This run uses the ASAP7 PDK with modified .lib files. The gates' delay, capacitance and power values were changed, so the results differ from those of the original ASAP7. The other PDK files (.lef, .gds, wire RC) are unchanged.

### src/rtl/axis_rr_arbiter_pkg.sv
// Shared definitions for the AXI-stream arbiter tree: FSM state encodings
// and the index-width helper used to size source IDs.
package axis_arb_defs;

    typedef enum logic {
        ST_IDLE  = 1'b0,
        ST_GRANT = 1'b1
    } arb_state_e;

    // Width needed to index n items; never narrower than one bit.
    function automatic int id_width(input int n);
        return (n > 1) ? $clog2(n) : 1;
    endfunction

endpackage

### src/rtl/axis_rr_arbiter_pick.sv
// Combinational round-robin pick: first asserted request at or after ptr,
// wrapping modulo N (N need not be a power of two).
module rr_priority_pick #(
    parameter int N    = 4,
    parameter int ID_W = 2
) (
    input  logic [N-1:0]    req,
    input  logic [ID_W-1:0] ptr,
    output logic [ID_W-1:0] sel,
    output logic            any
);

    logic [ID_W:0] scan_idx;

    always_comb begin
        sel      = '0;
        any      = 1'b0;
        scan_idx = '0;
        for (int k = 0; k < N; k++) begin
            scan_idx = {1'b0, ptr} + (ID_W+1)'(k);
            if (scan_idx >= (ID_W+1)'(N)) begin
                scan_idx = scan_idx - (ID_W+1)'(N);
            end
            if (!any && req[scan_idx[ID_W-1:0]]) begin
                any = 1'b1;
                sel = scan_idx[ID_W-1:0];
            end
        end
    end

endmodule

### src/rtl/axis_rr_arbiter.sv
// Packet-aware round-robin arbiter sharing one AXI-stream output between N
// requesters, with a registered output stage that tags each beat with its source.
module axis_rr_arbiter
    import axis_arb_defs::*;
#(
    parameter int N           = 4,
    parameter int WIDTH       = 32,
    parameter bit PACKET_MODE = 1'b1,
    parameter int BURST_MAX   = 16,
    localparam int ID_W       = id_width(N)
) (
    input  logic                 clk,
    input  logic                 rst_n,
    input  logic [N*WIDTH-1:0]   s_rx_tdata,
    input  logic [N-1:0]         s_rx_tvalid,
    input  logic [N-1:0]         s_rx_tlast,
    output logic [N-1:0]         s_rx_tready,
    output logic [WIDTH-1:0]     m_tx_tdata,
    output logic                 m_tx_tlast,
    output logic [ID_W-1:0]      m_tx_tid,
    output logic                 m_tx_tvalid,
    input  logic                 m_tx_tready,
    output logic                 grant_active,
    output logic [ID_W-1:0]      grant_id
);

    localparam int              CNT_W       = id_width(BURST_MAX + 1);
    localparam bit              HAS_CAP     = (BURST_MAX > 0);
    localparam bit              SINGLE_BEAT = !PACKET_MODE && (BURST_MAX == 0);
    localparam logic [CNT_W-1:0] CAP_LAST   = CNT_W'((BURST_MAX > 0) ? BURST_MAX - 1 : 0);

    arb_state_e         state_q, state_d;
    logic [ID_W-1:0]    rr_ptr_q, rr_ptr_d;
    logic [ID_W-1:0]    grant_id_q, grant_id_d;
    logic [CNT_W-1:0]   beat_cnt_q, beat_cnt_d;
    logic [WIDTH-1:0]   m_tx_tdata_q, m_tx_tdata_d;
    logic               m_tx_tlast_q, m_tx_tlast_d;
    logic [ID_W-1:0]    m_tx_tid_q, m_tx_tid_d;
    logic               m_tx_tvalid_q, m_tx_tvalid_d;

    logic [ID_W-1:0]    pick_sel;
    logic               pick_any;
    logic               out_ready;
    logic               g_valid;
    logic               g_last;
    logic [WIDTH-1:0]   g_data;
    logic               accept;
    logic               cap_hit;
    logic               release_grant;

    rr_priority_pick #(
        .N    (N),
        .ID_W (ID_W)
    ) u_pick (
        .req  (s_rx_tvalid),
        .ptr  (rr_ptr_q),
        .sel  (pick_sel),
        .any  (pick_any)
    );

    assign out_ready = !m_tx_tvalid_q || m_tx_tready;

    // Mux the granted source onto a single lane; only that source sees ready.
    always_comb begin
        g_valid     = 1'b0;
        g_last      = 1'b0;
        g_data      = '0;
        s_rx_tready = '0;
        for (int i = 0; i < N; i++) begin
            if (grant_id_q == ID_W'(i)) begin
                g_valid = s_rx_tvalid[i];
                g_last  = s_rx_tlast[i];
                g_data  = s_rx_tdata[i*WIDTH +: WIDTH];
                if (state_q == ST_GRANT) begin
                    s_rx_tready[i] = out_ready;
                end
            end
        end
    end

    always_comb begin
        accept        = (state_q == ST_GRANT) && g_valid && out_ready;
        cap_hit       = HAS_CAP && (beat_cnt_q == CAP_LAST);
        release_grant = 1'b0;
        state_d       = state_q;
        rr_ptr_d      = rr_ptr_q;
        grant_id_d    = grant_id_q;
        beat_cnt_d    = beat_cnt_q;

        case (state_q)
            ST_IDLE: begin
                if (pick_any) begin
                    grant_id_d = pick_sel;
                    beat_cnt_d = '0;
                    state_d    = ST_GRANT;
                end
            end
            ST_GRANT: begin
                if (accept) begin
                    beat_cnt_d = beat_cnt_q + 1'b1;
                    if ((PACKET_MODE && g_last) || cap_hit || SINGLE_BEAT) begin
                        release_grant = 1'b1;
                    end
                end
                // Without packet framing a stalled source gives up its slot.
                if (!PACKET_MODE && !g_valid) begin
                    release_grant = 1'b1;
                end
                if (release_grant) begin
                    rr_ptr_d = (grant_id_q == ID_W'(N - 1)) ? '0 : grant_id_q + 1'b1;
                    state_d  = ST_IDLE;
                end
            end
            default: begin
                state_d = ST_IDLE;
            end
        endcase
    end

    always_comb begin
        m_tx_tdata_d  = m_tx_tdata_q;
        m_tx_tlast_d  = m_tx_tlast_q;
        m_tx_tid_d    = m_tx_tid_q;
        m_tx_tvalid_d = m_tx_tvalid_q;
        if (accept) begin
            m_tx_tdata_d  = g_data;
            m_tx_tlast_d  = g_last || cap_hit;
            m_tx_tid_d    = grant_id_q;
            m_tx_tvalid_d = 1'b1;
        end else if (m_tx_tready) begin
            m_tx_tvalid_d = 1'b0;
        end
    end

    always_ff @(posedge clk or negedge rst_n) begin
        if (!rst_n) begin
            state_q       <= ST_IDLE;
            rr_ptr_q      <= '0;
            grant_id_q    <= '0;
            beat_cnt_q    <= '0;
            m_tx_tdata_q  <= '0;
            m_tx_tlast_q  <= 1'b0;
            m_tx_tid_q    <= '0;
            m_tx_tvalid_q <= 1'b0;
        end else begin
            state_q       <= state_d;
            rr_ptr_q      <= rr_ptr_d;
            grant_id_q    <= grant_id_d;
            beat_cnt_q    <= beat_cnt_d;
            m_tx_tdata_q  <= m_tx_tdata_d;
            m_tx_tlast_q  <= m_tx_tlast_d;
            m_tx_tid_q    <= m_tx_tid_d;
            m_tx_tvalid_q <= m_tx_tvalid_d;
        end
    end

    assign m_tx_tdata   = m_tx_tdata_q;
    assign m_tx_tlast   = m_tx_tlast_q;
    assign m_tx_tid     = m_tx_tid_q;
    assign m_tx_tvalid  = m_tx_tvalid_q;
    assign grant_active = (state_q == ST_GRANT);
    assign grant_id     = grant_id_q;

endmodule

### config.mk
export PLATFORM = asap7
export DESIGN_NAME = axis_rr_arbiter
export DESIGN_NICKNAME = d
export VERILOG_FILES = /design/src/rtl/axis_rr_arbiter_pkg.sv /design/src/rtl/axis_rr_arbiter_pick.sv /design/src/rtl/axis_rr_arbiter.sv
export SDC_FILE = /design/constraint.sdc
export NUM_CORES = 1
export LEC_CHECK = 0
export ABC_CLOCK_PERIOD_IN_PS = 680
export BC_NLDM_LIB_FILES = /design/modified/asap7sc7p5t_AO_RVT_FF_nldm_211120.lib /design/modified/asap7sc7p5t_INVBUF_RVT_FF_nldm_220122.lib /design/modified/asap7sc7p5t_OA_RVT_FF_nldm_211120.lib /design/modified/asap7sc7p5t_SIMPLE_RVT_FF_nldm_211120.lib /design/modified/asap7sc7p5t_SEQ_RVT_FF_nldm_220123.lib
export BUFFER_PORTS_ARGS = -buffer_cell BUFx2_ASAP7_75t_R
export CORE_MARGIN = 1
export CORE_UTILIZATION = 56
export CORNER = BC
export DETAILED_ROUTE_END_ITERATION = 16
export MAX_ROUTING_LAYER = M5
export PLACE_DENSITY = 0.89
export SLEW_MARGIN = 0
export SYNTH_ARGS = -nofsm -noshare
export SYNTH_HDL_FRONTEND = slang
export SYNTH_SLANG_ARGS = --single-unit
### constraint.sdc
# times in ps, capacitances in fF
create_clock -name clk -period 680 [get_ports clk]
set_input_delay 68 -clock clk [delete_from_list [all_inputs] [get_ports clk]]
set_output_delay 68 -clock clk [all_outputs]
set_load 1 [all_outputs]
### asap7_excerpts/config.mk
# Some lines of asap7/config.mk
# The design's config.mk overrides what is set with ?=.
export DONT_USE_CELLS          = *x1p*_ASAP7* *xp*_ASAP7*
export DONT_USE_CELLS          += SDF* ICG*
export PLACE_DENSITY ?= 0.60
export MIN_ROUTING_LAYER       ?= M2
export MIN_CLK_ROUTING_LAYER   ?= M4
export MAX_ROUTING_LAYER       ?= M7
### asap7_excerpts/tech.lef
# Some lines of asap7/lef/asap7_tech_1x_201209.lef
LAYER M2
  TYPE ROUTING ;
  DIRECTION HORIZONTAL ;
  WIDTH 0.018 ;
  PITCH 0.045 0.036 ;
END M2
LAYER M3
  TYPE ROUTING ;
  DIRECTION VERTICAL ;
  PITCH 0.036 ;
  WIDTH 0.018 ;
END M3
LAYER M4
  TYPE ROUTING ;
  DIRECTION HORIZONTAL ;
  PITCH 0.048 ;
  WIDTH 0.024 ;
END M4
LAYER M5
  TYPE ROUTING ;
  DIRECTION VERTICAL ;
  PITCH 0.048 ;
  WIDTH 0.024 ;
END M5
LAYER M6
  TYPE ROUTING ;
  DIRECTION HORIZONTAL ;
  PITCH 0.064 ;
  WIDTH 0.032 ;
END M6
LAYER M7
  TYPE ROUTING ;
  DIRECTION VERTICAL ;
  PITCH 0.064 ;
  WIDTH 0.032 ;
  TYPE ROUTING ;
  DIRECTION VERTICAL ;
END M7
# Some lines of asap7/lef/asap7sc7p5t_28_R_1x_220121a.lef
SITE asap7sc7p5t
  CLASS CORE ;
  SIZE 0.054 BY 0.270 ;
END asap7sc7p5t
### asap7_excerpts/setRC.tcl
# Some lines of asap7/setRC.tcl
# Resistance in kohm and capacitance in fF, per um of wire. Final timing uses extracted values instead.
set_layer_rc -layer M2 -resistance 4.62311E-02 -capacitance 1.84542E-01
set_layer_rc -layer M3 -resistance 3.63251E-02 -capacitance 1.53955E-01
set_layer_rc -layer M4 -resistance 2.03083E-02 -capacitance 1.89434E-01
set_layer_rc -layer M5 -resistance 1.93005E-02 -capacitance 1.71593E-01
set_layer_rc -layer M6 -resistance 1.18619E-02 -capacitance 1.76146E-01
set_layer_rc -layer M7 -resistance 1.25311E-02 -capacitance 1.47030E-01
set_wire_rc -signal -resistance 3.23151E-02 -capacitance 1.73323E-01
set_wire_rc -clock -resistance 5.13971E-02 -capacitance 1.44549E-01
### asap7_excerpts/modified/cells.lib
/* modified .lib (not the original values) */
/* Excerpt of the modified library that the flow read. It holds, for a selection of cell families,
   the type with the most instances after synthesis of run 1. It also covers part of the worst setup
   path after synthesis of run 1. Delay tables are given for some arcs of that path, cut to the rows
   and columns near its slews and loads. Of an arc's conditions, only those that set its delay on
   the path are kept. Further tables are examples, with their first few index points only. Units and
   nominal conditions, the same in each file, are given once. Everything else is left out. */
/* /design/modified/asap7sc7p5t_AO_RVT_FF_nldm_211120.lib (modified) */
library (asap7sc7p5t_AO_RVT_FF_nldm_211120) {
  delay_model : table_lookup;
  capacitive_load_unit (1,ff);
  leakage_power_unit : "1pW";
  time_unit : "1ps";
  voltage_unit : "1V";
  nom_voltage : 0.77;
  lu_table_template (delay_template_7x7_x1) {
    variable_1 : input_net_transition;
    variable_2 : total_output_net_capacitance;
  }
  cell (AO21x1_ASAP7_75t_R) {
    area : 0.08748;
    leakage_power () {
      value : 136.145;
    }
    pin (Y) {
      direction : output;
      function : "(A1 * A2) + (B)";
    }
    pin (A1) {
      direction : input;
      capacitance : 0.595208;
    }
    pin (A2) {
      direction : input;
      capacitance : 0.608806;
    }
    pin (B) {
      direction : input;
      capacitance : 0.609084;
    }
  }
  cell (AO221x2_ASAP7_75t_R) {
    area : 0.16038;
    pin (Y) {
      direction : output;
      function : "(A1 * A2) + (B1 * B2) + (C)";
      timing () {
        related_pin : "A2";
        timing_sense : positive_unate;
        timing_type : combinational;
        when : "(A1 * !B1 * !B2 * !C)";
        cell_rise (delay_template_7x7_x1) {
          index_1 ("10, 20, 40");
          index_2 ("1.44, 2.88, 5.76");
          values ( \
            "41.438, 46.3065, 54.3465", \
            "44.7483, 49.617, 57.6445", \
            "50.7849, 55.695, 63.7456" \
          );
        }
      }
    }
    pin (A1) {
      direction : input;
      capacitance : 0.502986;
    }
    pin (A2) {
      direction : input;
      capacitance : 0.469852;
    }
    pin (B1) {
      direction : input;
      capacitance : 0.547804;
    }
    pin (B2) {
      direction : input;
      capacitance : 0.515646;
    }
    pin (C) {
      direction : input;
      capacitance : 0.512638;
    }
  }
}
/* /design/modified/asap7sc7p5t_INVBUF_RVT_FF_nldm_220122.lib (modified) */
library (asap7sc7p5t_INVBUF_RVT_FF_nldm_211120) {
  lu_table_template (delay_template_7x7_x1) {
    variable_1 : input_net_transition;
    variable_2 : total_output_net_capacitance;
  }
  power_lut_template (power_template_7x7_x1) {
    variable_1 : input_transition_time;
    variable_2 : total_output_net_capacitance;
  }
  cell (BUFx2_ASAP7_75t_R) {
    area : 0.0729;
    leakage_power () {
      value : 160.041;
    }
    pin (Y) {
      direction : output;
      function : "A";
    }
    pin (A) {
      direction : input;
      capacitance : 0.611665;
    }
  }
  cell (BUFx6f_ASAP7_75t_R) {
    area : 0.1458;
    pin (Y) {
      direction : output;
      function : "A";
      timing () {
        related_pin : "A";
        timing_sense : positive_unate;
        timing_type : combinational;
        cell_fall (delay_template_7x7_x1) {
          index_1 ("5, 10");
          index_2 ("5.76, 11.52");
          values ( \
            "17.148, 20.6835", \
            "19.3295, 22.8911" \
          );
        }
      }
    }
    pin (A) {
      direction : input;
      capacitance : 1.41315;
    }
  }
  cell (INVx1_ASAP7_75t_R) {
    area : 0.04374;
    leakage_power () {
      value : 43.0534;
    }
    pin (Y) {
      direction : output;
      function : "!A";
      timing () {
        related_pin : "A";
        timing_sense : negative_unate;
        timing_type : combinational;
        cell_rise (delay_template_7x7_x1) {
          index_1 ("5, 10");
          index_2 ("0.72, 1.44");
          values ( \
            "5.35398, 7.38976", \
            "6.87759, 9.12331" \
          );
        }
      }
      internal_power () {
        related_pin : "A";
        rise_power (power_template_7x7_x1) {
          index_1 ("5, 10, 20");
          index_2 ("0.72, 1.44");
          values ( \
            "0.113963, 0.117372", \
            "0.109727, 0.111778", \
            "0.111207, 0.112008" \
          );
        }
      }
    }
    pin (A) {
      direction : input;
      capacitance : 0.622182;
    }
  }
}
/* /design/modified/asap7sc7p5t_OA_RVT_FF_nldm_211120.lib (modified) */
library (asap7sc7p5t_OA_RVT_FF_nldm_211120) {
  lu_table_template (delay_template_7x7_x1) {
    variable_1 : input_net_transition;
    variable_2 : total_output_net_capacitance;
  }
  power_lut_template (power_template_7x7_x1) {
    variable_1 : input_transition_time;
    variable_2 : total_output_net_capacitance;
  }
  cell (OA211x2_ASAP7_75t_R) {
    area : 0.11664;
    leakage_power () {
      value : 124.153;
    }
    pin (Y) {
      direction : output;
      function : "(A1 * B * C) + (A2 * B * C)";
      internal_power () {
        related_pin : "C";
        when : "(!A1 * A2 * B)";
        rise_power (power_template_7x7_x1) {
          index_1 ("5, 10, 20");
          index_2 ("1.44, 2.88");
          values ( \
            "0.198334, 0.203519", \
            "0.196495, 0.201504", \
            "0.194212, 0.198444" \
          );
        }
      }
    }
    pin (A1) {
      direction : input;
      capacitance : 0.492461;
    }
    pin (A2) {
      direction : input;
      capacitance : 0.519081;
    }
    pin (B) {
      direction : input;
      capacitance : 0.397685;
    }
    pin (C) {
      direction : input;
      capacitance : 0.407008;
    }
  }
  cell (OA31x2_ASAP7_75t_R) {
    area : 0.2187;
    pin (Y) {
      direction : output;
      function : "(A1 * B1) + (A2 * B1) + (A3 * B1)";
      timing () {
        related_pin : "B1";
        timing_sense : positive_unate;
        timing_type : combinational;
        when : "(A1 * !A2 * !A3)";
        cell_rise (delay_template_7x7_x1) {
          index_1 ("20, 40");
          index_2 ("1.44, 2.88");
          values ( \
            "30.4164, 33.9231", \
            "34.639, 38.2065" \
          );
        }
      }
    }
    pin (A1) {
      direction : input;
      capacitance : 0.888942;
    }
    pin (A2) {
      direction : input;
      capacitance : 0.892861;
    }
    pin (A3) {
      direction : input;
      capacitance : 1.05441;
    }
    pin (B1) {
      direction : input;
      capacitance : 0.506109;
    }
  }
}
/* /design/modified/asap7sc7p5t_SIMPLE_RVT_FF_nldm_211120.lib (modified) */
library (asap7sc7p5t_SIMPLE_RVT_FF_nldm_250407) {
  lu_table_template (delay_template_7x7) {
    variable_1 : input_net_transition;
    variable_2 : total_output_net_capacitance;
  }
  cell (AND2x2_ASAP7_75t_R) {
    area : 0.08748;
    cell_leakage_power : 97.7868;
    leakage_power () {
      value : 97.7868;
    }
    pin (Y) {
      direction : output;
      function : "(A * B)";
      timing () {
        related_pin : "A";
        timing_sense : positive_unate;
        timing_type : combinational;
        cell_rise (delay_template_7x7) {
          index_1 ("5, 10");
          index_2 ("1.44, 2.88, 5.76");
          values ( \
            "14.953, 17.5134, 21.9301", \
            "15.9511, 18.509, 22.9199" \
          );
        }
      }
    }
    pin (A) {
      direction : input;
      capacitance : 0.537251;
    }
    pin (B) {
      direction : input;
      capacitance : 0.54816;
    }
  }
  cell (NAND2x1_ASAP7_75t_R) {
    area : 0.08748;
    cell_leakage_power : 127.06;
    leakage_power () {
      value : 127.06;
    }
    pin (Y) {
      direction : output;
      function : "(!A) + (!B)";
    }
    pin (A) {
      direction : input;
      capacitance : 1.20846;
    }
    pin (B) {
      direction : input;
      capacitance : 1.21022;
    }
  }
  cell (NAND2x2_ASAP7_75t_R) {
    area : 0.1458;
    pin (Y) {
      direction : output;
      function : "(!A) + (!B)";
      timing () {
        related_pin : "B";
        timing_sense : negative_unate;
        timing_type : combinational;
        cell_rise (delay_template_7x7) {
          index_1 ("10, 20, 40");
          index_2 ("2.88, 5.76");
          values ( \
            "16.77, 23.466", \
            "21.6512, 29.0881", \
            "28.562, 38.3237" \
          );
        }
      }
    }
    pin (A) {
      direction : input;
      capacitance : 2.35098;
    }
    pin (B) {
      direction : input;
      capacitance : 2.48837;
    }
  }
  cell (NOR2x1_ASAP7_75t_R) {
    area : 0.08748;
    cell_leakage_power : 47.7078;
    leakage_power () {
      value : 47.7078;
    }
    pin (Y) {
      direction : output;
      function : "(!A * !B)";
      timing () {
        related_pin : "A";
        timing_sense : negative_unate;
        timing_type : combinational;
        cell_rise (delay_template_7x7) {
          index_1 ("5, 10, 20");
          index_2 ("0.72, 1.44, 2.88");
          values ( \
            "8.71783, 11.145, 15.8923", \
            "10.2837, 12.7884, 17.5594", \
            "12.3011, 15.2874, 20.5887" \
          );
        }
      }
    }
    pin (A) {
      direction : input;
      capacitance : 1.38359;
    }
    pin (B) {
      direction : input;
      capacitance : 1.40232;
    }
  }
  cell (OR2x2_ASAP7_75t_R) {
    area : 0.08748;
    cell_leakage_power : 116.411;
    leakage_power () {
      value : 116.411;
    }
    pin (Y) {
      direction : output;
      function : "(A) + (B)";
    }
    pin (A) {
      direction : input;
      capacitance : 0.574119;
    }
    pin (B) {
      direction : input;
      capacitance : 0.572042;
    }
  }
  cell (OR4x2_ASAP7_75t_R) {
    area : 0.11664;
    pin (Y) {
      direction : output;
      function : "(A) + (B) + (C) + (D)";
      timing () {
        related_pin : "C";
        timing_sense : positive_unate;
        timing_type : combinational;
        cell_fall (delay_template_7x7) {
          index_1 ("10, 20, 40");
          index_2 ("1.44, 2.88, 5.76");
          values ( \
            "51.909, 57.2161, 65.713", \
            "54.7106, 60.0157, 68.5126", \
            "60.1815, 65.4971, 74.0078" \
          );
        }
      }
    }
    pin (A) {
      direction : input;
      capacitance : 0.656953;
    }
    pin (B) {
      direction : input;
      capacitance : 0.61397;
    }
    pin (C) {
      direction : input;
      capacitance : 0.611683;
    }
    pin (D) {
      direction : input;
      capacitance : 0.629715;
    }
  }
  cell (TIEHIx1_ASAP7_75t_R) {
    area : 0.04374;
    cell_leakage_power : 1.02917;
    leakage_power () {
      value : 1.02917;
    }
    pin (H) {
      direction : output;
      function : "1";
    }
  }
  cell (XNOR2x2_ASAP7_75t_R) {
    area : 0.16038;
    cell_leakage_power : 185.238;
    leakage_power () {
      value : 185.238;
    }
    pin (Y) {
      direction : output;
      function : "(A * B) + (!A * !B)";
      timing () {
        related_pin : "A";
        timing_sense : non_unate;
        timing_type : combinational;
        cell_rise (delay_template_7x7) {
          index_1 ("5, 10");
          index_2 ("1.44, 2.88, 5.76");
          values ( \
            "35.4574, 39.3346, 46.2957", \
            "37.4331, 41.3196, 48.2736" \
          );
        }
      }
    }
    pin (A) {
      direction : input;
      capacitance : 0.919904;
    }
    pin (B) {
      direction : input;
      capacitance : 0.862189;
    }
  }
}
/* /design/modified/asap7sc7p5t_SEQ_RVT_FF_nldm_220123.lib (modified) */
library (asap7sc7p5t_SEQ_RVT_FF_nldm_220123) {
  lu_table_template (delay_template_7x7) {
    variable_1 : input_net_transition;
    variable_2 : total_output_net_capacitance;
  }
  power_lut_template (passive_power_template_7x1) {
    variable_1 : input_transition_time;
  }
  cell (DFFASRHQNx1_ASAP7_75t_R) {
    area : 0.37908;
    leakage_power () {
      value : 350.835;
    }
    pin (QN) {
      direction : output;
      function : "IQN";
      timing () {
        related_pin : "CLK";
        timing_sense : non_unate;
        timing_type : rising_edge;
        cell_rise (delay_template_7x7) {
          index_1 ("5, 10");
          index_2 ("0.72, 1.44");
          values ( \
            "54.3075, 59.4994", \
            "56.5347, 61.7415" \
          );
        }
      }
    }
    pin (CLK) {
      direction : input;
      capacitance : 0.422648;
      internal_power () {
        when : "(!D * !RESETN * !SETN * !QN)";
        rise_power (passive_power_template_7x1) {
          index_1 ("5, 10, 20");
          values ( \
            "0.24084, 0.237355, 0.23398" \
          );
        }
      }
    }
    pin (D) {
      direction : input;
      capacitance : 0.52368;
    }
    pin (RESETN) {
      direction : input;
      capacitance : 0.674444;
    }
    pin (SETN) {
      direction : input;
      capacitance : 0.978146;
    }
    ff (IQN,IQNN) {
      clear : "!SETN";
      clocked_on : "CLK";
      next_state : "!D";
      preset : "!RESETN";
    }
  }
}
# results with the modified .lib
==> Word level (Yosys, flattened, before mapping) <==
Index checks and enable logic that the tools add are counted.
{ "totals": {"word_cells": 97, "ff_bits": 46, "out_inout_bits": 43, "inputBits": 139} }
{ "classes": {"bitwise_logic": 1, "eq_ne": 6, "order_cmp": 8, "muxes": 49, "reduce_logical": 16, "add_sub_neg": 9} }
{ "op_table": {"columns": ["op", "n"], "rows": [
  ["2-to-1 mux 32 bit", 4],
  ["2-to-1 mux 1 bit", 28],
  ["2-to-1 mux 2 bit", 9],
  ["< comparator 2 x 3 -> 1 bit, second input constant", 4],
  ["2-to-1 mux 5 bit", 2],
  ["case mux 5 bit (2 select lines)", 1],
  [">= comparator 3 bit, second input constant", 3],
  ["binary-select mux 1 bit (select 2 bit)", 4],
  ["subtractor 2 x 1 -> 2 bit, second input constant", 4],
  ["adder 2 x 2 -> 3 bit, second input constant", 2],
  ["AND reduction 2 bit", 3],
  ["adder 5 x 1 -> 5 bit, second input constant", 1],
  ["equality test 5 x 4 -> 1 bit, second input constant", 1],
  ["logical AND 1 bit", 5],
  ["equality test 2 bit, second input constant", 2],
  ["zero test 1 bit", 4],
  ["adder 2 x 1 -> 3 bit, second input constant", 1],
  [">= comparator 2 x 3 -> 1 bit, second input constant", 1],
  ["adder 2 x 1 -> 2 bit, second input constant", 1],
  ["equality test 2 x 1 -> 1 bit, second input constant", 1],
  ["zero test 2 bit", 1],
  ["logical OR 1 bit", 2],
  ["inequality test 2 x 1 -> 1 bit, second input constant", 1],
  ["inequality test 2 bit, second input constant", 1],
  ["3 further kinds", 3]
]} }

==> Logic depth before layout (Yosys ltp) <==
Gate-level depths: netlist of run 1.
{ "logic_depth": {"ltp_word": 16, "ltp_mapped": 7, "mapped_depth_nobuf": 4} }

==> By module <==
From an unflattened synthesis of run 1, not the netlist that was laid out.
{ "unflattened": {"hier_cells": 423, "area_unflattened_um2": 49.893} }
{ "by_module_without_submodules": {"columns": ["mod", "n_inst", "cells_each", "area_each_um2", "seq_area_each_um2"], "rows": [
  ["axis_rr_arbiter", 1, 409, 48.639, 17.438],
  ["rr_priority_pick", 1, 14, 1.254, 0.000]
]} }

==> Least setup slack after synthesis of run 1 <==
No wires, ideal clock.
{ "synth_timing": {"kind": "input -> register", "start": "input port s_rx_tvalid[3]", "end": "register beat_cnt_q[1]", "cell_stages": 5, "n_path_buf": 1, "slack_ps": 409.6, "arrival_time_ps": 247.9, "cell_sequence": "BUFx6f -> OR4x2 -> NAND2x2 -> OA31x2 -> AO221x2"} }
{ "synth_via": {"elab_chain_len": 14, "elab_cells_between_ends": 24, "cone_classes": "eq/ne: 2; mux: 13; reduce/logical: 9"} }
{ "synth_rtl": {"columns": ["item", "line", "source"], "rows": [
  ["start, declared", "axis_rr_arbiter.sv:15", "input logic [N-1:0] s_rx_tvalid,"],
  ["binary-select mux 1 bit (select 2 bit)", "axis_rr_arbiter_pick.sv:24", "if (!any && req[scan_idx[ID_W-1:0]]) begin"],
  ["2-to-1 mux 1 bit (implied by the code)", "axis_rr_arbiter_pick.sv:24", null],
  ["2-to-1 mux 1 bit", "axis_rr_arbiter_pick.sv:24", null],
  ["zero test 1 bit", "axis_rr_arbiter_pick.sv:24", null],
  ["logical AND 1 bit", "axis_rr_arbiter_pick.sv:24", null],
  ["2-to-1 mux 1 bit", "axis_rr_arbiter_pick.sv:24", null],
  ["zero test 1 bit", "axis_rr_arbiter_pick.sv:24", null],
  ["logical AND 1 bit", "axis_rr_arbiter_pick.sv:24", null],
  ["2-to-1 mux 1 bit", "axis_rr_arbiter_pick.sv:24", null],
  ["zero test 1 bit", "axis_rr_arbiter_pick.sv:24", null],
  ["logical AND 1 bit", "axis_rr_arbiter_pick.sv:24", null],
  ["2-to-1 mux 1 bit", "axis_rr_arbiter_pick.sv:24", null],
  ["inequality test 2 bit (no source line)", null, null],
  ["AND reduction 2 bit (no source line) (*)", null, null],
  ["end signal, assigned", "axis_rr_arbiter.sv:149", "beat_cnt_q <= beat_cnt_d;"],
  ["end, declared", "axis_rr_arbiter.sv:35", "logic [CNT_W-1:0] beat_cnt_q, beat_cnt_d;"]
]} }
Every way passes the cells marked *; elsewhere a longest branch is shown, timed or not. The select of a mux whose other input is x is not followed.
A chain may end at the register's enable or synchronous reset.

==> Worst setup path after layout of run 1 <==
{ "layout_timing": {"start": "register grant_id_q[0] (netlist: grant_id[0])", "end": "register beat_cnt_q[1]"} }
{ "layout_via": {"elab_chain_len": 9, "elab_cells_between_ends": 12, "cone_classes": "eq/ne: 4; mux: 4; reduce/logical: 4"} }
{ "layout_rtl": {"columns": ["item", "line", "source"], "rows": [
  ["start, declared", "axis_rr_arbiter.sv:34", "logic [ID_W-1:0] grant_id_q, grant_id_d;"],
  ["start signal, assigned", "axis_rr_arbiter.sv:148", "grant_id_q <= grant_id_d;"],
  ["zero test 2 bit", "axis_rr_arbiter.sv:70", "if (grant_id_q == ID_W'(i)) begin"],
  ["2-to-1 mux 1 bit (3 in series)", "axis_rr_arbiter.sv:70", null],
  ["2-to-1 mux 1 bit (*)", "axis_rr_arbiter.sv:70", null],
  ["logical AND 1 bit (*) (2 in series)", "axis_rr_arbiter.sv:82", "accept = (state_q == ST_GRANT) && g_valid && out_ready;"],
  ["inequality test 2 x 1 -> 1 bit (no source line) (*)", null, null],
  ["AND reduction 2 bit (no source line) (*)", null, null]
]} }
Every way passes the cells marked *; elsewhere a longest branch is shown, timed or not.

==> Use of the excerpt's cells after synthesis of run 1 <==
{ "synth_cell_usage": {"columns": ["lib_cell", "n", "area_um2"], "rows": [
  ["INVx1", 81, 3.543],
  ["DFFASRHQNx1", 46, 17.438],
  ["AO21x1", 40, 3.499],
  ["OA211x2", 36, 4.199],
  ["NAND2x1", 35, 3.062],
  ["OR2x2", 34, 2.974],
  ["OA31x2", 33, 7.217],
  ["BUFx2", 28, 2.041],
  ["AND2x2", 8, 0.700],
  ["NOR2x1", 6, 0.525],
  ["AO221x2", 3, 0.481],
  ["BUFx6f", 3, 0.437],
  ["XNOR2x2", 1, 0.160],
  ["NAND2x2", 1, 0.146],
  ["OR4x2", 1, 0.117],
  ["TIEHIx1", 1, 0.044],
  ["other types (24)", 122, 14.915],
  ["total", 479, 61.498]
]} }

==> Cell delays on the worst setup path before layout of run 1 <==
No wires, ideal clock.
{ "synth_path_start": {"kind": "input -> register", "input_arrival_ps": 68.0} }
{ "synth_path_arcs": {"columns": ["lib_cell", "arc", "edges", "input_transition_ps", "load_fF", "arc_delay_ps", "out_arrival_ps"], "rows": [
  ["BUFx6f", "A -> Y", "fall -> fall", 0.0, 7.42, 16.0, 84.0],
  ["OR4x2", "C -> Y", "fall -> fall", 12.5, 3.65, 60.2, 144.1],
  ["NAND2x2", "B -> Y", "fall -> rise", 29.0, 4.24, 28.8, 172.9],
  ["OA31x2", "B1 -> Y", "rise -> rise", 34.1, 2.09, 35.0, 207.9],
  ["AO221x2", "A2 -> Y", "rise -> rise", 15.1, 0.52, 40.0, 247.9]
]} }
{ "synth_capture": {"arrival_time_ps": 247.9, "required_ps": 657.5, "slack_ps": 409.6} }

# results with the modified .lib
==> results.sh, run 1 <==
export IMPL_async_flop_share=1.00
export IMPL_first_global_vias=5189
export IMPL_reg2reg_depth=6
export IMPL_cts_sinks=46
export IMPL_grt_first_pass_wirelength_mm=2.37
export IMPL_htree_levels=2
export IMPL_setup_tns_ps=0
export IMPL_initial_core_util=0.575
export IMPL_synth_top_area_frac=0.284
export IMPL_drt_total_wl_mm=1.49
export IMPL_num_rows=38
export IMPL_area_delta_synth_final_pct=24.3
export IMPL_tightestPinTransition_ps=210
export IMPL_ys_types=40
export IMPL_ys_top_cells_by_count="INVx1, DFFASRHQNx1, AO21x1, OA211x2, NAND2x1"
export IMPL_startpoint_type="register"
export IMPL_final_cells=753
export IMPL_synth_avg_cell_area_um2=0.128
export IMPL_die_y_um=12.5
export IMPL_slew_viol_final=0
export IMPL_grt_overflow=0
export IMPL_max_cap_viol_count=0
export IMPL_dpl_worst_slack_ps=217
export IMPL_finalSetupViolCount=0
export IMPL_synth_area_um2=61.5
export IMPL_top_level_ports=182
export IMPL_rrSetupSlack_ps=188
export IMPL_hold_buffers=0
export IMPL_synth_area_leader_cell="DFFASRHQNx1"
export IMPL_crit_slowest_cell="AO211x2"
export IMPL_max_vdd_ir_drop_mv=3.85
export IMPL_grt_max_degree=62
export IMPL_ys_flop_type="DFFASRHQNx1"
export IMPL_path_max_fanout=43
export IMPL_layout_nets=815
export IMPL_path_clk_slew_ps=37
export IMPL_firstDrtPassIters=4
export IMPL_m3_length_um=727
export IMPL_grt_usage=0.151
export IMPL_remaining_drc_errors=0
export IMPL_rsz0062_at_grt="false"
export IMPL_clockRootBuffer="BUFx2"
export IMPL_dpl_hpwl_mm=1.16
export IMPL_synthTopCellsByArea="DFFASRHQNx1, OA31x2, OA211x2"
export IMPL_synth_most_common_cell="INVx1"
export IMPL_n_antenna_cell=0
export IMPL_slew_headroom=0.345
export IMPL_globalplace_congestion=0.568
export IMPL_leakagePower_uw=0.0585
export IMPL_synth_seq_cells=46
export IMPL_arrival_ps=530
export IMPL_drt_iter0_markers=150
export IMPL_synth_seq_area_share=0.284
export IMPL_ys_warn_count=1
export IMPL_cts_buffers=5
export IMPL_vias_per_cell=6.99
export IMPL_fin_util=0.715
export IMPL_cts_repair_resized=0
export IMPL_die_width_um=12.5
export IMPL_fin_crit_ps=492
export IMPL_worst_path_largest_cell_delay_ps=73
export IMPL_outcome="completed"
export IMPL_dieArea_um2=156
export IMPL_coreArea_um2=107
export IMPL_numPortBuffers=181
export IMPL_path_cells="BUFx3 > INVx2 > AO211x2 > AND3x1 > BUFx3 > AO221x2"
export IMPL_timing_hold_ws_ps=27.1
export IMPL_critPathRequiredTime_ps=719
export IMPL_cts_setup_buffers=0
export IMPL_layout_setup_ws_ps=188
export IMPL_fmax_mhz=2030
export IMPL_clock_skew_ps=5.15
export IMPL_drt_m2_wl_um=464
export IMPL_detail_route_antenna_nets=0
export IMPL_crit_type="register to register"
export IMPL_wl_m4_um=169
export IMPL_multi_input_area_um2=36.9
export IMPL_hold_viol_final=0
export IMPL_vias=5262
export IMPL_cts_tree="done"
export IMPL_clk_path_buf_depth=2
export IMPL_placed_cells=745
export IMPL_clock_latency_ps=54
export IMPL_critical_path_most_common_cell="BUFx3"
export IMPL_hp_class="primary input to async pin"
export IMPL_endpoint_kind="register"
export IMPL_drive_gt1_frac=0.489
export IMPL_syn_inst=479
export IMPL_wl_per_cell_um=1.98
export IMPL_fillCellCount=548
export IMPL_seqCellArea_um2=17.4
export IMPL_fin_crit_sh=0.723
export IMPL_p_per_area_nw_per_um2=10800
-- placed cells by master (no fill, tap or decap), types with 3 or more instances in the layout --
master and instances:
OR2x2 34, INVx1 80, BUFx2 186, AO221x2 3
OR4x1 6, OA31x2 33, AOI21x1 33, OR3x1 3
NOR2x1 6, AO31x2 5, NAND2x1 35, BUFx3 6
AO211x2 4, OA21x2 4, DFFASRHQNx1 46, OA211x2 36
TIEHIx1 46, AND3x1 7, INVx2 3, OAI21x1 33
AND2x2 8, AO21x1 40
-- cell families (layout without fill, tap and decap cells) --
group	Yosys count	after routing	synth area share
other	1	46	0.000711
xor gates and xnor gates	2	2	0.00522
AOI/OAI and AO/OA	199	199	0.436
DFF	46	46	0.284
and+or+nand+nor	107	107	0.158
buffers and inverters	124	277	0.116
-- registers in the layout (all words and copies together) (netlist names) --
name / flops
m_tx_tdata: 32
beat_cnt_q: 5
grant_id: 2
m_tx_tid: 2
rr_ptr_q: 2
grant_active: 1
m_tx_tlast: 1
m_tx_tvalid: 1
-- path summary, 6_finish.rpt --
check                                 endpoint      startpoint
worst max-delay path             beat_cnt_q[1]     grant_id[0]
worst min-delay path            m_tx_tdata[24]           rst_n
worst max register to register   beat_cnt_q[1]     grant_id[0]
worst min register to register     m_tx_tid[0]     m_tx_tid[0]
max in group asynchronous         grant_active           rst_n
min in group clk                m_tx_tdata[16]  s_rx_tdata[16]
-- layout make-up --
class	count	area share
Multi-Input combinational cell	308	0.482
Sequential cell	46	0.228
Tap cell	76	0.0290
Inverter	82	0.0473
Timing Repair Buffer	187	0.179
Clock buffer	5	0.00477
Tie cell	46	0.0263
Clock inverter	3	0.00305
-- critical path: cells and delay by family, from the launching register on --
kind                   cells  cell delay (ps)
AND/OR/NAND/NOR            1               73
AO/OA/AOI/OAI              2              124
buffers and inverters      3              172
flip-flops                 1               66
-- report_power, final --
group	total (µW)	leakage [µW]	switching, µW	internal [µW]
clock	43.5	0.000615	32.4	11.1
combinational	619	0.0476	326	293
sequential	166	0.0102	37.6	128
total	829	0.0585	396	432
-- per-layer routing --
layer | vias up | track usage | share of wire
M5 | 0 | 0.0568 | 0.086
M2 | 2726 | 0.243 | 0.31
M7 | - | - | 0
M6 | 0 | - | 0
M1 | 1987 | - | -
M4 | 127 | 0.0309 | 0.11
M3 | 422 | 0.239 | 0.49
-- stage by stage --
step	area (µm²)	total power, µW
3_5_place_dp	75.9	783
6_report	76.5	829
3_3_place_gp	75.9	770
4_1_cts	76.5	826
2_1_floorplan	63.5	693
5_1_grt	76.5	861
Power figures use the tool's default switching activity.
==> run 2, diff against run 1 <==
--- a/config.mk
+++ b/config.mk
@@ -5,15 +5,16 @@
 export SDC_FILE = /design/constraint.sdc
 export NUM_CORES = 1
 export LEC_CHECK = 0
-export ABC_CLOCK_PERIOD_IN_PS = 680
+export ABC_AREA = 1
+export ABC_CLOCK_PERIOD_IN_PS = 410
 export BC_NLDM_LIB_FILES = /design/modified/asap7sc7p5t_AO_RVT_FF_nldm_211120.lib /design/modified/asap7sc7p5t_INVBUF_RVT_FF_nldm_220122.lib /design/modified/asap7sc7p5t_OA_RVT_FF_nldm_211120.lib /design/modified/asap7sc7p5t_SIMPLE_RVT_FF_nldm_211120.lib /design/modified/asap7sc7p5t_SEQ_RVT_FF_nldm_220123.lib
 export BUFFER_PORTS_ARGS = -buffer_cell BUFx2_ASAP7_75t_R
 export CORE_MARGIN = 1
-export CORE_UTILIZATION = 56
+export CORE_UTILIZATION = 45
 export CORNER = BC
 export DETAILED_ROUTE_END_ITERATION = 16
 export MAX_ROUTING_LAYER = M5
-export PLACE_DENSITY = 0.89
+export PLACE_DENSITY = 0.8
 export SLEW_MARGIN = 0
 export SYNTH_ARGS = -nofsm -noshare
 export SYNTH_HDL_FRONTEND = slang
==> constraint.sdc (replaced) <==
# times in ps, capacitances in fF
create_clock -name clk -period 410 [get_ports clk]
set_input_delay 41 -clock clk [delete_from_list [all_inputs] [get_ports clk]]
set_output_delay 41 -clock clk [all_outputs]
set_load 1 [all_outputs]
# results with the modified .lib
==> results.sh, run 2 <==
export IMPL_slew_headroom=0.469
export IMPL_path_max_fanout=35
export IMPL_fin_crit_sh=0.914
export IMPL_globalplace_congestion=0.617
export IMPL_area_delta_synth_final_pct=35.7
export IMPL_clock_latency_ps=52
export IMPL_clockRootBuffer="BUFx2"
export IMPL_r2r_start="grant_id[0]"
export IMPL_setup_tns_ps=0
export IMPL_rrSetupSlack_ps=35
export IMPL_endpoint_kind="register"
export IMPL_drive_gt1_frac=0.394
export IMPL_synth_most_common_cell="INVx1"
export IMPL_crit_type="register to register"
export IMPL_layout_nets=783
export IMPL_ys_warn_count=1
export IMPL_grt_first_pass_wirelength_mm=2.29
export IMPL_async_flop_share=1.00
export IMPL_die_width_um=12.6
export IMPL_wl_per_cell_um=2.07
export IMPL_ys_flop_type="DFFASRHQNx1"
export IMPL_synth_area_um2=51.0
export IMPL_ys_types=22
export IMPL_synth_avg_cell_area_um2=0.125
export IMPL_finalSetupViolCount=0
export IMPL_die_y_um=12.6
export IMPL_drt_iter0_markers=92
export IMPL_rsz0062_at_grt="false"
export IMPL_critPathRequiredTime_ps=443
export IMPL_ys_top_cells_by_count="INVx1, AO21x1, OAI21x1, DFFASRHQNx1, AO22x1"
export IMPL_coreArea_um2=111
export IMPL_final_cell_mix="BUFx2, INVx1, AO21x1"
export IMPL_first_global_vias=4585
export IMPL_initial_core_util=0.458
export IMPL_leakagePower_uw=0.0498
export IMPL_grt_overflow=0
export IMPL_p_per_area_nw_per_um2=18900
export IMPL_reg2reg_depth=8
export IMPL_synth_seq_area_share=0.342
export IMPL_synthTopCellsByArea="DFFASRHQNx1, OAI21x1, AO21x1"
export IMPL_fin_crit_ps=375
export IMPL_clock_skew_ps=5.30
export IMPL_cts_buffers=5
export IMPL_num_rows=39
export IMPL_startpoint_type="register"
export IMPL_grt_usage=0.142
export IMPL_final_common_cell="BUFx2"
export IMPL_grt_max_degree=47
export IMPL_cts_sinks=46
export IMPL_vias_per_cell=6.75
export IMPL_max_cap_viol_count=0
export IMPL_path_clk_slew_ps=34
export IMPL_dpl_hpwl_mm=1.14
export IMPL_slew_viol_final=0
export IMPL_max_vdd_ir_drop_mv=6.16
export IMPL_vias=4872
export IMPL_largest_register_ffs=32
export IMPL_fmax_mhz=2670
export IMPL_cts_tree="done"
export IMPL_drt_total_wl_mm=1.50
export IMPL_synth_top_area_frac=0.342
export IMPL_outcome="completed"
export IMPL_synth_seq_cells=46
export IMPL_numPortBuffers=181
export IMPL_tightestPinTransition_ps=170
export IMPL_hold_viol_final=0
export IMPL_clk_path_buf_depth=2
export IMPL_total_power_uw=1310
export IMPL_n_antenna_cell=0
export IMPL_top_level_ports=182
export IMPL_cts_setup_buffers=0
export IMPL_htree_levels=2
export IMPL_r2r_end="rr_ptr_q[0]"
export IMPL_detail_route_antenna_nets=0
export IMPL_firstDrtPassIters=4
export IMPL_syn_inst=407
export IMPL_hp_class="primary input to async pin"
export IMPL_fillCellCount=598
export IMPL_arrival_ps=408
export IMPL_remaining_drc_errors=0
export IMPL_synth_area_leader_cell="DFFASRHQNx1"
export IMPL_dieArea_um2=160
run 2: cells by family after synthesis:
group           after synthesis  share of synthesized area
buf+inv                     102                      0.107
xor+xnor                      1                    0.00314
simple gates                 62                      0.109
other cells                   1                   0.000857
compound gates              195                      0.438
flops                        46                      0.342
run 2: power by group:
part,switching (µW),internal [µW],leakage [µW]
logic,554,429,0.0397
registers,55.1,205,0.00960
clock network,48.3,16.1,0.000486
run 2: metal layers:
layer / up-vias / wire length [µm] / GRT usage
M2: 2503 / 480 / 0.235
M1: 1827 / - / -
M4: 114 / 223 / 0.0447
M6: 0 / 0 / -
M5: 0 / 97 / 0.0428
M7: - / 0 / -
M3: 428 / 693 / 0.214
run 2: critical path, stage by stage, from the launching register on:
cell and delay [ps]:
DFFASRHQNx1 101, INVx2 46, AND3x1 27, AO21x1 33, BUFx3 45, AND2x2 34, AND2x2 21, INVx1 14
OAI21x1 13
run 2: how the worst max path moves through the flow:
stage,start,end,slack (ps),cells after the start
2_1_floorplan,grant_id[1],beat_cnt_q[0],116,9
3_3_place_gp,grant_id[0],rr_ptr_q[0],64,8
3_5_place_dp,grant_id[0],rr_ptr_q[0],52,8
4_1_cts,grant_id[0],rr_ptr_q[0],48,8
5_1_grt,grant_id[0],rr_ptr_q[0],29,8
6_report,grant_id[0],rr_ptr_q[0],35,8
run 2: stage by stage:
step	area (µm²)	cells	worst slack [ps]	util	hold WS (ps)
2_1_floorplan	53.0	452	116	-	16.2
3_5_place_dp	66.9	689	52.3	0.600	54.1
5_1_grt	69.3	722	28.7	0.621	0.652
6_report	69.3	722	35.1	0.621	2.43
4_1_cts	67.9	704	48.0	0.610	0.0232
3_3_place_gp	66.9	689	63.9	0.600	53.6
run 2: final cells by class:
type                            instances  area [µm²]  share of cell area
Clock inverter                          2       0.117             0.00168
Timing Repair Buffer                  215        15.8               0.228
Inverter                               72        3.19              0.0461
Multi-Input combinational cell        258        28.1               0.405
Clock buffer                            5       0.365             0.00526
Tap cell                               78        2.27              0.0328
Tie cell                               46        2.01              0.0291
Sequential cell                        46        17.4               0.252
run 2: repair_timing:
| item | 4_1_cts | 5_1_grt |
|---|---|---|
| hold endpoints to repair | 8 | 18 |
| resized for setup | 0 | 0 |
| hold buffers | 8 | 18 |
==> run 3, diff against run 2 <==
--- a/config.mk
+++ b/config.mk
@@ -12,7 +12,9 @@
 export CORE_MARGIN = 1
 export CORE_UTILIZATION = 45
 export CORNER = BC
+export CTS_CLUSTER_DIAMETER = 15
 export DETAILED_ROUTE_END_ITERATION = 16
+export GPL_TIMING_DRIVEN = 0
 export MAX_ROUTING_LAYER = M5
 export PLACE_DENSITY = 0.8
 export SLEW_MARGIN = 0
# results with the modified .lib
==> results.sh, run 3 (synthesized netlist as in run 2, its figures left out) <==
export IMPL_outcome="complete, but fails checks"
export IMPL_failed_checks="hold timing"
export IMPL_crit_type="register to primary output"
export IMPL_startpoint_type="register"
export IMPL_clk_path_buf_depth=2
export IMPL_tightestPinTransition_ps=182
export IMPL_max_cap_viol_count=0
export IMPL_coreArea_um2=111
export IMPL_die_width_um=12.6
export IMPL_area_delta_synth_final_pct=39.3
export IMPL_max_vdd_ir_drop_mv=6.75
export IMPL_layout_setup_ws_ps=42.8
export IMPL_die_y_um=12.6
export IMPL_final_cell_mix="BUFx2, INVx1, AO21x1"
export IMPL_dieArea_um2=160
export IMPL_grt_overflow=0
export IMPL_n_antenna_cell=0
export IMPL_dpl_hpwl_mm=1.19
export IMPL_rrSetupSlack_ps=72
export IMPL_slew_viol_final=0
export IMPL_globalplace_congestion=0.605
export IMPL_fin_crit_ps=367
export IMPL_cts_buffers=5
export IMPL_cts_tree="done"
export IMPL_grt_usage=0.147
export IMPL_vias_per_cell=6.71
export IMPL_hold_viol_final=1
export IMPL_wl_per_cell_um=2.02
export IMPL_r2r_end="m_tx_tdata[22]"
export IMPL_drt_total_wl_mm=1.51
export IMPL_dpl_worst_slack_ps=85.6
export IMPL_clock_skew_ps=5.80
export IMPL_crit_start="grant_id[0]"
export IMPL_endpoint_kind="primary output"
export IMPL_drive_gt1_frac=0.417
export IMPL_path_clk_slew_ps=36
export IMPL_reg2reg_depth=7
export IMPL_fin_crit_sh=0.896
export IMPL_vias=5012
export IMPL_finalSetupViolCount=0
export IMPL_arrival_ps=326
export IMPL_leakagePower_uw=0.0521
export IMPL_grt_max_degree=47
export IMPL_slew_headroom=0.433
export IMPL_numPortBuffers=181
export IMPL_detail_route_antenna_nets=0
export IMPL_final_common_cell="BUFx2"
export IMPL_grt_first_pass_wirelength_mm=2.38
export IMPL_clock_latency_ps=54
export IMPL_cts_sinks=46
export IMPL_firstDrtPassIters=4
export IMPL_clockRootBuffer="BUFx2"
export IMPL_layout_nets=807
export IMPL_timing_hold_ws_ps=-1.27
export IMPL_rsz0062_at_grt="false"
export IMPL_critPathRequiredTime_ps=369
export IMPL_remaining_drc_errors=0
export IMPL_hp_class="primary input to async pin"
export IMPL_p_per_area_nw_per_um2=18900
export IMPL_initial_core_util=0.458
export IMPL_first_global_vias=4842
export IMPL_htree_levels=2
export IMPL_fmax_mhz=2720
export IMPL_r2r_start="grant_active"
export IMPL_setup_tns_ps=0
export IMPL_num_rows=39
export IMPL_largest_register_ffs=32
export IMPL_top_level_ports=182
export IMPL_drt_iter0_markers=82
export IMPL_cts_repair_resized=0
export IMPL_path_max_fanout=10
-- run 3: stage by stage --
step	total power [µW]	util	hold slack (ps)	area [µm²]	cells
2_1_floorplan	1060	-	16.2	53.0	452
3_3_place_gp	1260	0.614	53.7	68.5	711
3_5_place_dp	1270	0.614	54.1	68.5	711
4_1_cts	1340	0.631	0.0126	70.4	737
5_1_grt	1410	0.638	0.0325	71.1	747
6_report	1350	0.638	-1.27	71.1	747
-- run 3: how the worst max path moves through the flow --
| stage | to | slack [ps] |
|---|---|---|
| 6_report | s_rx_tready[3] | 43 |
| 5_1_grt | s_rx_tready[3] | 27 |
| 4_1_cts | s_rx_tready[3] | 41 |
| 3_5_place_dp | beat_cnt_q[0] | 86 |
| 3_3_place_gp | m_tx_tdata[20] | 88 |
| 2_1_floorplan | beat_cnt_q[0] | 116 |
-- run 3: timing repair --
action / 4_1_cts / 5_1_grt
hold buffers: 18 / 10
hold endpoints to repair: 18 / 10
setup buffers: 0 / 0
-- run 3: critical path, cell delays in order, from the launching register on --
cell         delay, ps
DFFASRHQNx1         65
BUFx3               29
NOR2x1              25
INVx1               15
BUFx2               42
BUFx2               51
NOR2x1              20
BUFx2               23
-- run 3: report_power, final --
group	total, µW	internal, µW	switching (µW)
clock network	70.0	21.4	48.6
logic	1020	453	567
registers	255	205	50.9
total	1350	679	667
-- run 3: final cells by class --
type                       instances  area, µm²
inverter                          72       3.19
timing repair buffer             209       15.2
fill                             605       40.4
sequential                        46       17.4
clock inverter                     1     0.0729
tie                               46       2.01
multi-input combinational        258       28.1
clock buffer                       7      0.510
tap                               78       2.27
buffer                            30       2.29
-- run 3: layer usage --
| metal | up-vias | part of all wire | routed length, µm | GRT usage |
|---|---|---|---|---|
| M4 | 101 | 0.13 | 193 | 0.0331 |
| M3 | 446 | 0.46 | 697 | 0.223 |
| M6 | 0 | 0 | 0 | - |
| M5 | 0 | 0.062 | 94 | 0.0459 |
| M7 | - | 0 | 0 | - |
| M2 | 2589 | 0.34 | 519 | 0.251 |
| M1 | 1876 | - | - | - |
